<file path="src/rtl/multicycle_ctrl.sv">
// rtl/multicycle_ctrl.sv - multi-cycle FETCH/DECODE/EXEC/MEM/WB sequencer; define MULTICYCLE_CTRL_PERF_EN for perf counters
module multicycle_ctrl #(
    parameter logic [31:0] RESET_PC = 32'h0000_0000
) (
    input  logic        clk,
    input  logic        rst,
    input  logic        run,
    output logic        imem_req,
    output logic [31:0] imem_addr,
    input  logic [31:0] imem_rdata,
    input  logic        imem_ready,
    output logic [2:0]  rf_raddr0,
    output logic [2:0]  rf_raddr1,
    input  logic [31:0] rf_rdata0,
    input  logic [31:0] rf_rdata1,
    output logic        rf_we,
    output logic [2:0]  rf_waddr,
    output logic [31:0] rf_wdata,
    output logic [31:0] alu_ip_0,
    output logic [31:0] alu_ip_1,
    output logic [2:0]  alu_opcode,
    input  logic [31:0] alu_op_0,
    input  logic        alu_change_pc,
    output logic        dmem_req,
    output logic        dmem_we,
    output logic [31:0] dmem_addr,
    output logic [31:0] dmem_wdata,
    input  logic [31:0] dmem_rdata,
    input  logic        dmem_ready,
    output logic [31:0] pc,
    output logic        busy,
    output logic [31:0] cycle_cnt,
    output logic [31:0] retire_cnt
);

    typedef enum logic [2:0] {
        S_IDLE   = 3'd0,
        S_FETCH  = 3'd1,
        S_DECODE = 3'd2,
        S_EXEC   = 3'd3,
        S_MEM    = 3'd4,
        S_WB     = 3'd5
    } state_t;

    state_t      state, state_nx;
    logic [31:0] pc_q, pc_nx;
    logic [31:0] ir, ir_nx;
    logic [31:0] a_q, a_nx, b_q, b_nx, r_q, r_nx;

    logic [2:0]  op, rd, rs1, rs2;
    logic [31:0] imm_sx;
    logic        is_mem, is_br, is_st;
    logic        unused_ir_bits;

    assign op     = ir[31:29];
    assign rd     = ir[28:26];
    assign rs1    = ir[25:23];
    assign rs2    = ir[22:20];
    assign imm_sx = {{16{ir[15]}}, ir[15:0]};
    assign is_mem = (op[2:1] == 2'b00);
    assign is_br  = (op[2:1] == 2'b01);
    assign is_st  = (op == 3'd1);
    assign unused_ir_bits = &{1'b0, ir[19:16]};

    assign pc   = pc_q;
    assign busy = (state != S_IDLE);

    // State, PC and datapath latches; reset wins over any pending update
    always_ff @(posedge clk) begin
        if (rst) begin
            state <= S_IDLE;
            pc_q  <= RESET_PC;
            ir    <= '0;
            a_q   <= '0;
            b_q   <= '0;
            r_q   <= '0;
        end else begin
            state <= state_nx;
            pc_q  <= pc_nx;
            ir    <= ir_nx;
            a_q   <= a_nx;
            b_q   <= b_nx;
            r_q   <= r_nx;
        end
    end

    // Next state, latch updates and all port drives for the current state
    always_comb begin
        state_nx   = state;
        pc_nx      = pc_q;
        ir_nx      = ir;
        a_nx       = a_q;
        b_nx       = b_q;
        r_nx       = r_q;
        imem_req   = 1'b0;
        imem_addr  = '0;
        rf_raddr0  = '0;
        rf_raddr1  = '0;
        rf_we      = 1'b0;
        rf_waddr   = '0;
        rf_wdata   = '0;
        alu_ip_0   = '0;
        alu_ip_1   = '0;
        alu_opcode = '0;
        dmem_req   = 1'b0;
        dmem_we    = 1'b0;
        dmem_addr  = '0;
        dmem_wdata = '0;
        case (state)
            S_IDLE: begin
                if (run) state_nx = S_FETCH;
            end
            S_FETCH: begin
                imem_req  = 1'b1;
                imem_addr = pc_q;
                if (imem_ready) begin
                    ir_nx    = imem_rdata;
                    state_nx = S_DECODE;
                end
            end
            S_DECODE: begin
                rf_raddr0 = rs1;
                rf_raddr1 = rs2;
                a_nx      = rf_rdata0;
                b_nx      = rf_rdata1;
                state_nx  = S_EXEC;
            end
            S_EXEC: begin
                alu_ip_0 = a_q;
                if (is_mem) begin
                    alu_opcode = 3'd4;
                    alu_ip_1   = imm_sx;
                    r_nx       = alu_op_0;
                    state_nx   = S_MEM;
                end else begin
                    alu_opcode = op;
                    alu_ip_1   = b_q;
                    if (is_br) begin
                        pc_nx    = alu_change_pc ? (pc_q + (imm_sx << 2)) : (pc_q + 32'd4);
                        state_nx = run ? S_FETCH : S_IDLE;
                    end else begin
                        r_nx     = alu_op_0;
                        state_nx = S_WB;
                    end
                end
            end
            S_MEM: begin
                dmem_req  = 1'b1;
                dmem_addr = r_q;
                if (is_st) begin
                    dmem_we    = 1'b1;
                    dmem_wdata = b_q;
                end
                if (dmem_ready) begin
                    if (is_st) begin
                        pc_nx    = pc_q + 32'd4;
                        state_nx = run ? S_FETCH : S_IDLE;
                    end else begin
                        r_nx     = dmem_rdata;
                        state_nx = S_WB;
                    end
                end
            end
            S_WB: begin
                rf_we    = (rd != 3'd0);
                rf_waddr = rd;
                rf_wdata = r_q;
                pc_nx    = pc_q + 32'd4;
                state_nx = run ? S_FETCH : S_IDLE;
            end
            default: state_nx = S_IDLE;
        endcase
        // A reset cycle must not leave a request or a write visible to the memories or regfile
        if (rst) begin
            imem_req = 1'b0;
            dmem_req = 1'b0;
            dmem_we  = 1'b0;
            rf_we    = 1'b0;
        end
    end

`ifdef MULTICYCLE_CTRL_PERF_EN
    logic        retire;
    logic [31:0] cycle_q, retire_q;

    assign retire = ((state == S_EXEC) && is_br) ||
                    ((state == S_MEM) && is_st && dmem_ready) ||
                    (state == S_WB);

    // Busy-cycle and retired-instruction counters, wrapping at 2^32
    always_ff @(posedge clk) begin
        if (rst) begin
            cycle_q  <= '0;
            retire_q <= '0;
        end else begin
            if (busy)   cycle_q  <= cycle_q + 32'd1;
            if (retire) retire_q <= retire_q + 32'd1;
        end
    end

    assign cycle_cnt  = cycle_q;
    assign retire_cnt = retire_q;
`else
    assign cycle_cnt  = '0;
    assign retire_cnt = '0;
`endif

endmodule

</file>
<file path="config.mk">
export PLATFORM = asap7
export DESIGN_NAME = multicycle_ctrl
export DESIGN_NICKNAME = d
export VERILOG_FILES = /design/src/rtl/multicycle_ctrl.sv
export SDC_FILE = /design/constraint.sdc
export NUM_CORES = 1
export LEC_CHECK = 0
export BUFFER_PORTS_ARGS = -buffer_cell BUFx4_ASAP7_75t_R
export CORE_MARGIN = 1
export CORE_UTILIZATION = 52
export CORNER = TC
export DETAILED_ROUTE_END_ITERATION = 16
export GPL_TIMING_DRIVEN = 0
export PLACE_DENSITY = 0.83
export SKIP_LAST_GASP = 1
export SYNTH_ARGS = -nofsm -noshare
export SYNTH_HDL_FRONTEND = slang
export SYNTH_SLANG_ARGS = --single-unit
</file>
<file path="constraint.sdc">
# times in ps, capacitances in fF
create_clock -name clk -period 512 [get_ports clk]
set_input_delay 102.4 -clock clk [delete_from_list [all_inputs] [get_ports clk]]
set_output_delay 102.4 -clock clk [all_outputs]
set_load 2 [all_outputs]
</file>
# Yosys cells after proc, flatten, opt, wreduce, memory -nomap -nowiden
# Cells that the tools add are included.
# word_totals
reg_bits	163
latch_bits	0
ramBits	0
romBits	0
in_bits	166
out_inout_bits	305
mem_count	0
# op_classes
add_sub_neg	2
multipliers	0
div_mod_pow	0
order_cmp	0
n_eq_ne	15
shifts	0
muxes	41
bitwise_logic	0
n_reduce_logical	10
# op_table
operator	n
$mux 32	17
$pmux 32 s3	1
$pmux 32 s2	1
$mux 3	11
$add 32x3->32 const B	1
$add 32x32->32	1
$pmux 3 s6	1
$ne 2x2->1 const B	7
$mux 1	10
$reduce_bool 3->1	3
$eq 3x1->1 const B	2
$eq 3x2->1 const B	2
$eq 3x3->1 const B	2
$reduce_and 5->1	1
$reduce_and 4->1	1
$logic_not 3->1	1
$ne 3x3->1 const B	1
$reduce_and 3->1	1
$eq 2x1->1 const B	1
$logic_not 2->1	1
$reduce_and 2->1	1
$reduce_bool 2->1	1

# Logic depth before layout (Yosys ltp)
# Gate-level depths: netlist (run 1).
# logic_depth
ltp_word	5
ltp_mapped	11
ltp_nobuf	10

# Least setup slack after synthesis (run 1)
# OpenSTA, ideal clock, no wires.
# synth_path
path_type	reg-to-output
from	register ir[15]
to	output port alu_ip_1[21]
arrival_ps	342.6
slack_ps	67.0
stages_incl_launch_ff	9
n_path_buf	6
cell_sequence	DFFHQNx1 BUFx2 BUFx2 BUFx2 BUFx2 OR3x1 BUFx2 BUFx2 OAI21x1
# synth_between
elab_chain_cells	2
# synth_lines
element	line_no	source
from (decl)	47	logic [31:0] ir, ir_nx;
from (signal assigned)	80	ir <= ir_nx;
$mux 32	130	if (is_mem) begin
$mux 32	109	case (state)
to (decl)	20	output logic [31:0] alu_ip_1,
# No other way between the ends.

# Worst setup path in the final report (run 1)
# layout_path
from	register state[1]
to	output port dmem_addr[28]
# layout_between
elab_chain_cells	2
# layout_lines
element	line_no	source
from (decl)	45	state_t state, state_nx;
from (signal assigned)	78	state <= state_nx;
$eq 3x3->1	109	
$mux 32	109	
to (decl)	26	output logic [31:0] dmem_addr,
# No other way between the ends.

==> flow_summary.json, run 1 <==
{
  "status": "complete, no violations",
  "synth-adder-area-share": 0.00437,
  "leakage_component_of_the_power_uw": 0.245,
  "most-common-layout-cells": "BUFx4_ASAP7_75t_R, NOR2x1_ASAP7_75t_R, BUFx2_ASAP7_75t_R",
  "design.core.area_um2": 319,
  "compound_gate_fraction_of_synth_area": 0.259,
  "place.port_buffers": 398,
  "top_level_ports": 471,
  "finish.net_count": 2067,
  "worstPathMaxFanout": 19,
  "layout_worst_path_cycle_share": 0.968,
  "max_cap_viol_count": 0,
  "crit_path_top_delay_cell": "BUFx2_ASAP7_75t_R",
  "placer_congestion": 0.632,
  "chipWidth_um": 19.9,
  "critical_path.cell_chain": "BUFx2, INVx2, OR3x1, BUFx2, BUFx2, NOR2x1, BUFx4",
  "post_synth_instance_area_um2": 167,
  "share_of_yosys_cell_area_claimed_by_the_top_area_cell_type": 0.275,
  "cts_buffers": 17,
  "synth_cells": 1419,
  "number_of_rows_created_at_floorplan": 66,
  "critical-path-top-cell-by-count": "BUFx2_ASAP7_75t_R",
  "start_util": 0.523,
  "xor_xnor_portion_of_the_synthesized_cell_area": 0.0452,
  "largest_family_of_logic_cells_by_synthesized_area": "simple AND/OR/NAND/NOR gates",
  "place_hpwl_um": 4300,
  "ys_ff_latch": 157,
  "power.total_uw": 1140,
  "synth_simple_gate_area_frac": 0.307,
  "dpl-instance-area_um2": 214,
  "drt_iter0_markers": 443,
  "worst-slew-pin-transition_ps": 111,
  "critPathMaxStageDelay_ps": 52,
  "timing.final.setup_violations": 0,
  "clock_root_buffer": "BUFx4_ASAP7_75t_R",
  "hold_viol_final": 0,
  "globalRouteOverflowTotal": 0,
  "vias": 15200,
  "final_cell_count_no_fill": 2044,
  "synth-warning-count": 1,
  "cts-hold-fix-buffers": 0,
  "worst-r2r-setup-slack_ps": 81,
  "worst_skew_pair.late_latency_ps": 87,
  "grt_start_max_net_pins": 20,
  "final_common_cell": "BUFx4_ASAP7_75t_R",
  "die_height_um": 19.9,
  "synth.yosys.seq_area_share": 0.275,
  "drc": 0,
  "yosys-top-cells-area": "DFFHQNx1_ASAP7_75t_R, OA211x2_ASAP7_75t_R, NOR2x1_ASAP7_75t_R",
  "detail-route-antenna-nets": 0,
  "async_s_r_ff_share_synth": 0,
  "route.detailed.wl_per_inst_um": 2.59,
  "timing.hold.worst.start": "imem_rdata[22]",
  "crit_family": "buffers and inverters",
  "crit_path_end_kind": "primary output",
  "synthDominantAreaCellType": "DFFHQNx1_ASAP7_75t_R",
  "synthToLayoutAreaGrowth_pct": 32.8,
  "pwr_density_cell_nw_per_um2": 5160,
  "cp.buffers_inverters": 5,
  "worstReg2RegStart": "pc[3]$_SDFFE_PP0P_",
  "syn_area_per_cell_um2": 0.117,
  "fraction_of_final_layout_cells_with_drive_strength_greater_than_1": 0.508,
  "fmaxAchievable_mhz": 2020,
  "hold-path-endpoint": "ir[22]$_SDFFE_PP0P_",
  "grt_use_total": 0.158,
  "drt-pass1-iter-count": 4,
  "synth-main-ff-cell": "DFFHQNx1_ASAP7_75t_R",
  "hold_path_depth": 2,
  "die_area_um2": 396,
  "rsz0062_at_grt": "no",
  "postRouteWirelength_um": 5280,
  "timing.max_slew.rel_slack": 0.653,
  "h_tree_levels": 4,
  "final_cell_area_um2": 221,
  "finalWorstPathRequiredPeriod_ps": 496,
  "vdd_ir_drop_max_mv": 2.44,
  "synth.lib_cells_used.distinct": 41,
  "tritoncts": "done",
  "placed_cells_incl_taps": 2016,
  "wire_length_of_the_first_global_routing_pass_um": 7740,
  "vias_in_the_first_global_route": 14100,
  "worst_hold_path_type": "input port to flip-flop",
  "cts.reportedPaths.clkPinSlew_ps": 21,
  "worst_r2r_endpoint": "pc[28]$_SDFFE_PP0P_",
  "timing.critical_path.arrival_ps": 393,
  "nFillCells": 1676,
  "worst-endpoint-required_ps": 410,
  "num_antenna_cells": 0,
  "ff2ff_path_depth": 11,
  "route.detailed.vias_per_inst": 7.42,
  "critPathLaunchType": "flip-flop",
  "path_class": "flip-flop to primary output",
  "timing.clock.skew_ps": 6.73,
  "max-clock-path-buffers": 2,
  "numClockSinks": 157,
  "maxSlewViolCount": 0
}
==> how the worst max path moves through the flow <==
stage                               end  cells after the start  slack, ps                   from
after global routing      dmem_addr[25]                      7          1  state[1]$_SDFFE_PP0P_
after detailed placement   alu_ip_1[28]                      9        -11    ir[15]$_SDFFE_PP0P_
final                     dmem_addr[28]                      7         16  state[1]$_SDFFE_PP0P_
after floorplan            alu_ip_1[21]                      8         67    ir[15]$_SDFFE_PP0P_
after CTS                  alu_ip_1[28]                      9          9  state[2]$_SDFFE_PP0P_
after global placement     alu_ip_1[28]                      9         -9    ir[15]$_SDFFE_PP0P_
==> flip-flops by register name, summed over array words and instances (netlist names) <==
signal,cells
b_q,32
ir,28
r_q,32
state,3
pc,30
a_q,32
==> routing by layer <==
metal	part of all wire	routed length, µm	global-route usage
M5	0.076	403	0.0662
M6	0.00095	5	0
M7	0	0	0
M3	0.45	2400	0.304
M4	0.17	896	0.102
M2	0.30	1580	0.306
==> cell usage after synthesis, drive strengths merged (2+ instances only) <==
master,number
NAND3,4
OA31,4
AO221,9
AO32,5
AND5,6
AOI221,4
AOI22,2
OAI21,35
XOR2,17
AO22,5
OR4,16
OA21,20
OAI22,10
DFFHQN,157
OA211,155
NAND2,156
OR3,49
AOI211,6
OA22,6
AO21,94
OR5,8
AND3,25
AO31,4
AO211,5
INV,65
AOI21,5
BUF,207
NOR3,5
XNOR2,30
MAJ,4
OR2,22
AND2,64
NOR2,193
AND4,19
==> stage by stage <==
| stage | worst slack (ps) | hold slack, ps | TNS (ps) | utilization |
|---|---|---|---|---|
| detailed placement | -11.0 | 78.2 | -95.2 | 0.672 |
| global placement | -8.63 | 78.5 | -66.3 | 0.672 |
| floorplan | 67.0 | 73.8 | 0 | - |
| finish | 16.2 | 52.5 | 0 | 0.695 |
| global route | 0.999 | 48.0 | 0 | 0.695 |
| CTS | 9.27 | 51.1 | 0 | 0.695 |
==> cells by family (layout without fill, tap and decap cells) <==
family | count (synthesis) | in the layout
and+or+nand+nor | 567 | 567
AOI/OAI and AO/OA | 370 | 370
buffers and inverters | 272 | 698
DFF | 157 | 157
xor gates and xnor gates | 47 | 47
adders and majority gates | 5 | 5
other | 1 | 68
==> area by class of cell <==
type / instances / area (µm²) / area share
Multi-Input combinational cell: 989 / 103 / 0.464
Tie cell: 68 / 2.97 / 0.0134
Timing Repair Buffer: 399 / 40.7 / 0.184
Sequential cell: 157 / 45.8 / 0.207
Inverter: 65 / 2.90 / 0.0131
Clock inverter: 11 / 2.70 / 0.0122
Clock buffer: 20 / 4.45 / 0.0201
Buffer: 203 / 15.3 / 0.0691
Tap cell: 132 / 3.85 / 0.0174
==> report_power, final <==
part | internal, µW | total (µW) | switching (µW)
combinational | 157 | 317 | 160
clock | 200 | 371 | 172
sequential | 419 | 453 | 34.4
total | 775 | 1140 | 367
==> worst reg2reg max path, delay by kind of cell, from the launching register on <==
family / cells / stage delay (ps)
AND/OR/NAND/NOR: 3 / 95
AO/OA/AOI/OAI: 4 / 146
flip-flops: 1 / 53
adder cells (fa/ha/maj): 2 / 69
buffers and inverters: 2 / 53
==> what timing repair did <==
action / 4_1_cts / 5_1_grt
gates resized for setup: 14 / 5
setup buffers: 1 / 0
gates cloned: 0 / 0
endpoints found under the setup margin: 51 / 33
(Power assumes the default switching activity.)
==> run 2, diff against run 1 <==
--- a/config.mk
+++ b/config.mk
@@ -7,11 +7,12 @@
 export LEC_CHECK = 0
 export BUFFER_PORTS_ARGS = -buffer_cell BUFx4_ASAP7_75t_R
 export CORE_MARGIN = 1
-export CORE_UTILIZATION = 52
+export CORE_UTILIZATION = 53
 export CORNER = TC
+export CTS_BUF_LIST = BUFx8_ASAP7_75t_R
 export DETAILED_ROUTE_END_ITERATION = 16
 export GPL_TIMING_DRIVEN = 0
-export PLACE_DENSITY = 0.83
+export PLACE_DENSITY = 0.84
 export SKIP_LAST_GASP = 1
 export SYNTH_ARGS = -nofsm -noshare
 export SYNTH_HDL_FRONTEND = slang
==> constraint.sdc (replaced) <==
# times in ps, capacitances in fF
create_clock -name clk -period 512 [get_ports clk]
set_input_delay 102.4 -clock clk [delete_from_list [all_inputs] [get_ports clk]]
set_output_delay 102.4 -clock clk [all_outputs]
set_load 5 [all_outputs]
==> run 2 against run 1 <==
  * Sequential share of layout area barely moved
  * Core utilization rose by 1.9 points
  * Sequential power is essentially flat
  * Combinational power up 5%
  * Worst hold slack gained 16 ps
  * Clock power is 12% lower
  * Design area about the same
  * Clock skew is 1.5 ps lower
  * Highest routed layer is now M7
==> flow_summary.json, run 2 (synthesis gave the netlist of run 1 again) <==
{
  "finish.net_count": 2068,
  "wire_length_of_the_first_global_routing_pass_um": 7640,
  "max-clock-path-buffers": 2,
  "cts-hold-fix-buffers": 0,
  "max_cap_viol_count": 0,
  "finalWorstPathRequiredPeriod_ps": 497,
  "critPathLaunchType": "flip-flop",
  "num_antenna_cells": 0,
  "path_class": "flip-flop to primary output",
  "worstPathMaxFanout": 10,
  "drt_iter0_markers": 357,
  "rsz0062_at_grt": "no",
  "drc": 0,
  "grt_use_total": 0.157,
  "globalRouteOverflowTotal": 0,
  "number_of_rows_created_at_floorplan": 65,
  "biggest_registers_after_layout": "a_q: 32 flops, b_q: 32 flops, r_q: 32 flops",
  "layout_worst_path_cycle_share": 0.971,
  "vdd_ir_drop_max_mv": 2.66,
  "power.total_uw": 1110,
  "postRouteWirelength_um": 5210,
  "fraction_of_final_layout_cells_with_drive_strength_greater_than_1": 0.508,
  "placer_congestion": 0.634,
  "placed_cells_incl_taps": 2014,
  "timing.clock.skew_ps": 5.20,
  "cts_buffers": 17,
  "final_cell_count_no_fill": 2044,
  "fmaxAchievable_mhz": 2010,
  "numClockSinks": 157,
  "status": "complete, no violations",
  "clock_root_buffer": "BUFx8_ASAP7_75t_R",
  "worst_skew_pair.late_latency_ps": 67,
  "die_height_um": 19.7,
  "design.core.area_um2": 310,
  "crit_path_end_kind": "primary output",
  "vias_in_the_first_global_route": 14100,
  "route.detailed.vias_per_inst": 7.40,
  "leakage_component_of_the_power_uw": 0.244,
  "route.detailed.wl_per_inst_um": 2.55,
  "pwr_density_cell_nw_per_um2": 5030,
  "timing.final.setup_violations": 0,
  "dpl-instance-area_um2": 214,
  "top_level_ports": 471,
  "detail-route-antenna-nets": 0,
  "worst-slew-pin-transition_ps": 104,
  "grt_start_max_net_pins": 20,
  "maxSlewViolCount": 0,
  "vias": 15100,
  "cts.reportedPaths.clkPinSlew_ps": 28,
  "h_tree_levels": 4,
  "worst-endpoint-required_ps": 410,
  "most-common-layout-cells": "BUFx4_ASAP7_75t_R, BUFx2_ASAP7_75t_R, NOR2x1_ASAP7_75t_R",
  "start_util": 0.538,
  "drt-pass1-iter-count": 4,
  "nFillCells": 1676,
  "tritoncts": "done",
  "setup-tns-final_ps": 0,
  "final_common_cell": "BUFx4_ASAP7_75t_R",
  "timing.critical_path.arrival_ps": 395,
  "final_cell_area_um2": 221,
  "worst_hold_path_type": "input port to flip-flop",
  "final_util": 0.714,
  "place.port_buffers": 398,
  "hold_viol_final": 0,
  "chipWidth_um": 19.7,
  "place_hpwl_um": 4250,
  "synthToLayoutAreaGrowth_pct": 32.7,
  "timing.max_slew.rel_slack": 0.675,
  "die_area_um2": 389
}
==> run 2: cell count changes in the layout (fill, tap and decap cells not counted), moves of 3 or more <==
cell and change:
BUFx10_ASAP7_75t_R -17, BUFx2_ASAP7_75t_R +7, BUFx3_ASAP7_75t_R -6, BUFx8_ASAP7_75t_R +17, INVx3_ASAP7_75t_R -3
==> run 2: cell type report <==
| type | instances | area (µm²) | share of cell area |
|---|---|---|---|
| timing repair buffer | 399 | 40.7 | 0.184 |
| multi-input combinational | 989 | 103 | 0.464 |
| tie | 68 | 2.97 | 0.0134 |
| inverter | 65 | 2.89 | 0.0131 |
| clock buffer | 17 | 2.97 | 0.0134 |
| clock inverter | 15 | 4.05 | 0.0183 |
| tap | 130 | 3.79 | 0.0171 |
| sequential | 157 | 45.8 | 0.207 |
| buffer | 204 | 15.3 | 0.0691 |
==> run 2: critical path, cell delays in order, from the launching register on <==
cell and delay, ps:
DFFHQNx1_ASAP7_75t_R 51, BUFx2_ASAP7_75t_R 33, INVx2_ASAP7_75t_R 24, OR3x1_ASAP7_75t_R 33, BUFx2_ASAP7_75t_R 31, OR3x1_ASAP7_75t_R 33
BUFx2_ASAP7_75t_R 38, BUFx6f_ASAP7_75t_R 36, OAI21x1_ASAP7_75t_R 11, BUFx4_ASAP7_75t_R 32
==> run 2: path summary, 6_finish.rpt <==
check                         from               endpoint  cells past startpoint  slack [ps]
max          state[2]$_SDFFE_PP0P_           alu_ip_1[24]                      9          15
min                   rf_rdata0[8]    a_q[8]$_SDFFE_PP0P_                      2          69
max reg2reg     pc[5]$_SDFFE_PP0P_    pc[30]$_SDFFE_PP0P_                      9          82
min reg2reg  state[2]$_SDFFE_PP0P_  state[1]$_SDFFE_PP0P_                      2          77
==> run 2: timing repair <==
| action | in CTS | in global routing |
|---|---|---|
| endpoints found under the hold margin | 0 | 0 |
| resized for setup | 9 | 3 |
| endpoints found under the setup margin | 36 | 32 |
| setup buffers | 1 | 0 |
==> run 2: metrics by stage <==
step	hold WS (ps)	worst slack, ps
2_1_floorplan	73.8	55.2
3_3_place_gp	78.8	-6.92
3_5_place_dp	80.3	-7.86
4_1_cts	69.8	4.04
5_1_grt	65.3	7.01
6_report	68.5	14.8
==> run 2: power breakdown <==
group | internal, µW | switching, µW | total [µW]
logic | 157 | 176 | 333
clock network | 141 | 186 | 327
registers | 417 | 34.5 | 452
==> run 2: metal layers <==
layer | wire length, µm | GRT usage | vias up
M7 | 7 | 0.00160 | -
M6 | 6 | 0 | 4
M5 | 337 | 0.0594 | 12
M4 | 858 | 0.0993 | 352
M3 | 2420 | 0.311 | 1361
M2 | 1580 | 0.301 | 7711
M1 | - | - | 5694
==> run 3, diff against run 2 <==
--- a/config.mk
+++ b/config.mk
@@ -5,13 +5,13 @@
 export SDC_FILE = /design/constraint.sdc
 export NUM_CORES = 1
 export LEC_CHECK = 0
-export BUFFER_PORTS_ARGS = -buffer_cell BUFx4_ASAP7_75t_R
+export BUFFER_PORTS_ARGS = -buffer_cell BUFx2_ASAP7_75t_R
 export CORE_MARGIN = 1
 export CORE_UTILIZATION = 53
 export CORNER = TC
 export CTS_BUF_LIST = BUFx8_ASAP7_75t_R
 export DETAILED_ROUTE_END_ITERATION = 16
-export GPL_TIMING_DRIVEN = 0
+export GPL_TIMING_DRIVEN = 1
 export PLACE_DENSITY = 0.84
 export SKIP_LAST_GASP = 1
 export SYNTH_ARGS = -nofsm -noshare
==> run 3 against run 2 <==
  * Sequential cell count unchanged
  * The run now ends with setup timing unresolved
  * Routed wire length fell by 12%
  * Non-clock buffer count fell by 167
  * Largest cell class unchanged
  * Count of clock-buffer cells in the layout stayed put
  * Core utilization down 7.6 points
  * Critical path depth down 4
==> flow_summary.json, run 3 (synthesis gave the netlist of run 1 again) <==
{
  "status": "complete, but fails checks",
  "detail-route-antenna-nets": 0,
  "cts.reportedPaths.clkPinSlew_ps": 26,
  "wire_length_of_the_first_global_routing_pass_um": 6780,
  "placed_cells_incl_taps": 1845,
  "drt-pass1-iter-count": 4,
  "worstPathMaxFanout": 65,
  "num_antenna_cells": 0,
  "top_level_ports": 471,
  "leakage_component_of_the_power_uw": 0.193,
  "worst-endpoint-required_ps": 410,
  "failing_checks": "setup timing",
  "nFillCells": 1653,
  "placer_congestion": 0.629,
  "path_class": "flip-flop to primary output",
  "combined_area_of_the_multi_input_logic_cells_um2": 103,
  "timing.critical_path.arrival_ps": 414,
  "critical_path.cell_chain": "INVx1, OR3x1, BUFx4, NOR2x1, BUFx2",
  "postRouteWirelength_um": 4570,
  "power.total_uw": 1060,
  "cp.buffers_inverters": 3,
  "most-common-layout-cells": "BUFx2_ASAP7_75t_R, NOR2x1_ASAP7_75t_R, NAND2x1_ASAP7_75t_R, DFFHQNx1_ASAP7_75t_R, OA211x2_ASAP7_75t_R",
  "drc": 0,
  "vdd_ir_drop_max_mv": 2.59,
  "fmaxAchievable_mhz": 1940,
  "whs_ps": 62.3,
  "worst_hold_path_type": "input port to flip-flop",
  "cts_buffers": 17,
  "clock_root_buffer": "BUFx8_ASAP7_75t_R",
  "finish.net_count": 1901,
  "maxSlewViolCount": 0,
  "final_common_cell": "BUFx2_ASAP7_75t_R",
  "critPathLaunchType": "flip-flop",
  "numClockSinks": 157,
  "globalRouteOverflowTotal": 0,
  "start_util": 0.538,
  "fin_ws_ps": -4.11,
  "rsz0062_at_grt": "no",
  "grt_start_max_net_pins": 83,
  "tritoncts": "done",
  "final_cell_count_no_fill": 1877,
  "route.layer.m2.wl_um": 1420,
  "design.core.area_um2": 310,
  "finalWorstPathRequiredPeriod_ps": 516,
  "final_util": 0.638,
  "place.port_buffers": 398,
  "hold_viol_final": 0,
  "layout_worst_path_cycle_share": 1.01,
  "route.detailed.wl_per_inst_um": 2.43,
  "chipWidth_um": 19.7,
  "vias": 14000,
  "maxUsedRoutingLayer": "M6",
  "synthToLayoutAreaGrowth_pct": 18.5,
  "worst_skew_pair.late_latency_ps": 66,
  "m3WireLength_um": 2100,
  "drt_iter0_markers": 337,
  "timing.final.setup_violations": 10,
  "route.detailed.vias_per_inst": 7.48,
  "vias_in_the_first_global_route": 13000,
  "crit_path_end_kind": "primary output",
  "timing.max_slew.rel_slack": 0.286,
  "critPathMaxStageDelay_ps": 80,
  "pwr_density_cell_nw_per_um2": 5350,
  "final-seq-area_um2": 45.8,
  "max_cap_viol_count": 0,
  "fraction_of_final_layout_cells_with_drive_strength_greater_than_1": 0.460,
  "number_of_rows_created_at_floorplan": 65,
  "pre_cts_slack_ps": 63.2,
  "die_area_um2": 389,
  "crit_path_top_delay_cell": "DFFHQNx1_ASAP7_75t_R",
  "worst-slew-pin-transition_ps": 228,
  "biggest_registers_after_layout": "a_q: 32 flops, b_q: 32 flops, r_q: 32 flops",
  "detailroute.wirelength.m4_um": 734,
  "place_hpwl_um": 3520,
  "grt_use_total": 0.137,
  "timing.clock.skew_ps": 5.19,
  "crit_family": "buffers and inverters",
  "h_tree_levels": 4,
  "die_height_um": 19.7,
  "max-clock-path-buffers": 2
}
[run 3: what timing repair did]
item	4_1_cts	5_1_grt
hold buffers	0	0
endpoints found under the hold margin	0	0
resized for setup	1	2
setup buffers	0	0
pin swaps	0	0
endpoints found under the setup margin	11	40
[run 3: path summary, 6_finish.rpt]
kind	cells after the start	to	from	slack, ps
max reg2reg	10	pc[28]$_SDFFE_PP0P_	pc[3]$_SDFFE_PP0P_	67
min reg2reg	1	pc[31]$_SDFFE_PP0P_	pc[31]$_SDFFE_PP0P_	79
max	5	dmem_addr[23]	state[1]$_SDFFE_PP0P_	-4
min	2	a_q[12]$_SDFFE_PP0P_	rf_rdata0[12]	62
[run 3: stage by stage]
| stage | cell area [µm²] | setup TNS [ps] |
|---|---|---|
| 2_1_floorplan | 170 | 0 |
| 3_3_place_gp | 191 | 0 |
| 3_5_place_dp | 191 | 0 |
| 4_1_cts | 198 | 0 |
| 5_1_grt | 198 | 0 |
| 6_report | 198 | -27.8 |
[run 3: report_power, final]
group | switching, µW | total (µW) | internal, µW
logic | 153 | 278 | 125
registers | 45.0 | 463 | 418
clock network | 179 | 316 | 137
total | 377 | 1060 | 680
[run 3: layer usage]
metal  up-vias  global-route usage
M6           0                   0
M1        5360                   -
M4         330              0.0883
M7           -                   0
M2        7254               0.269
M3        1101               0.264
M5           2              0.0536
[run 3: cell type report]
class                           count  area share
Tap cell                          130      0.0192
Tie cell                           68      0.0151
Sequential cell                   157       0.232
Clock inverter                     15      0.0192
Multi-Input combinational cell    989       0.520
Inverter                           65      0.0146
Clock buffer                       17      0.0151
Timing Repair Buffer              436       0.166
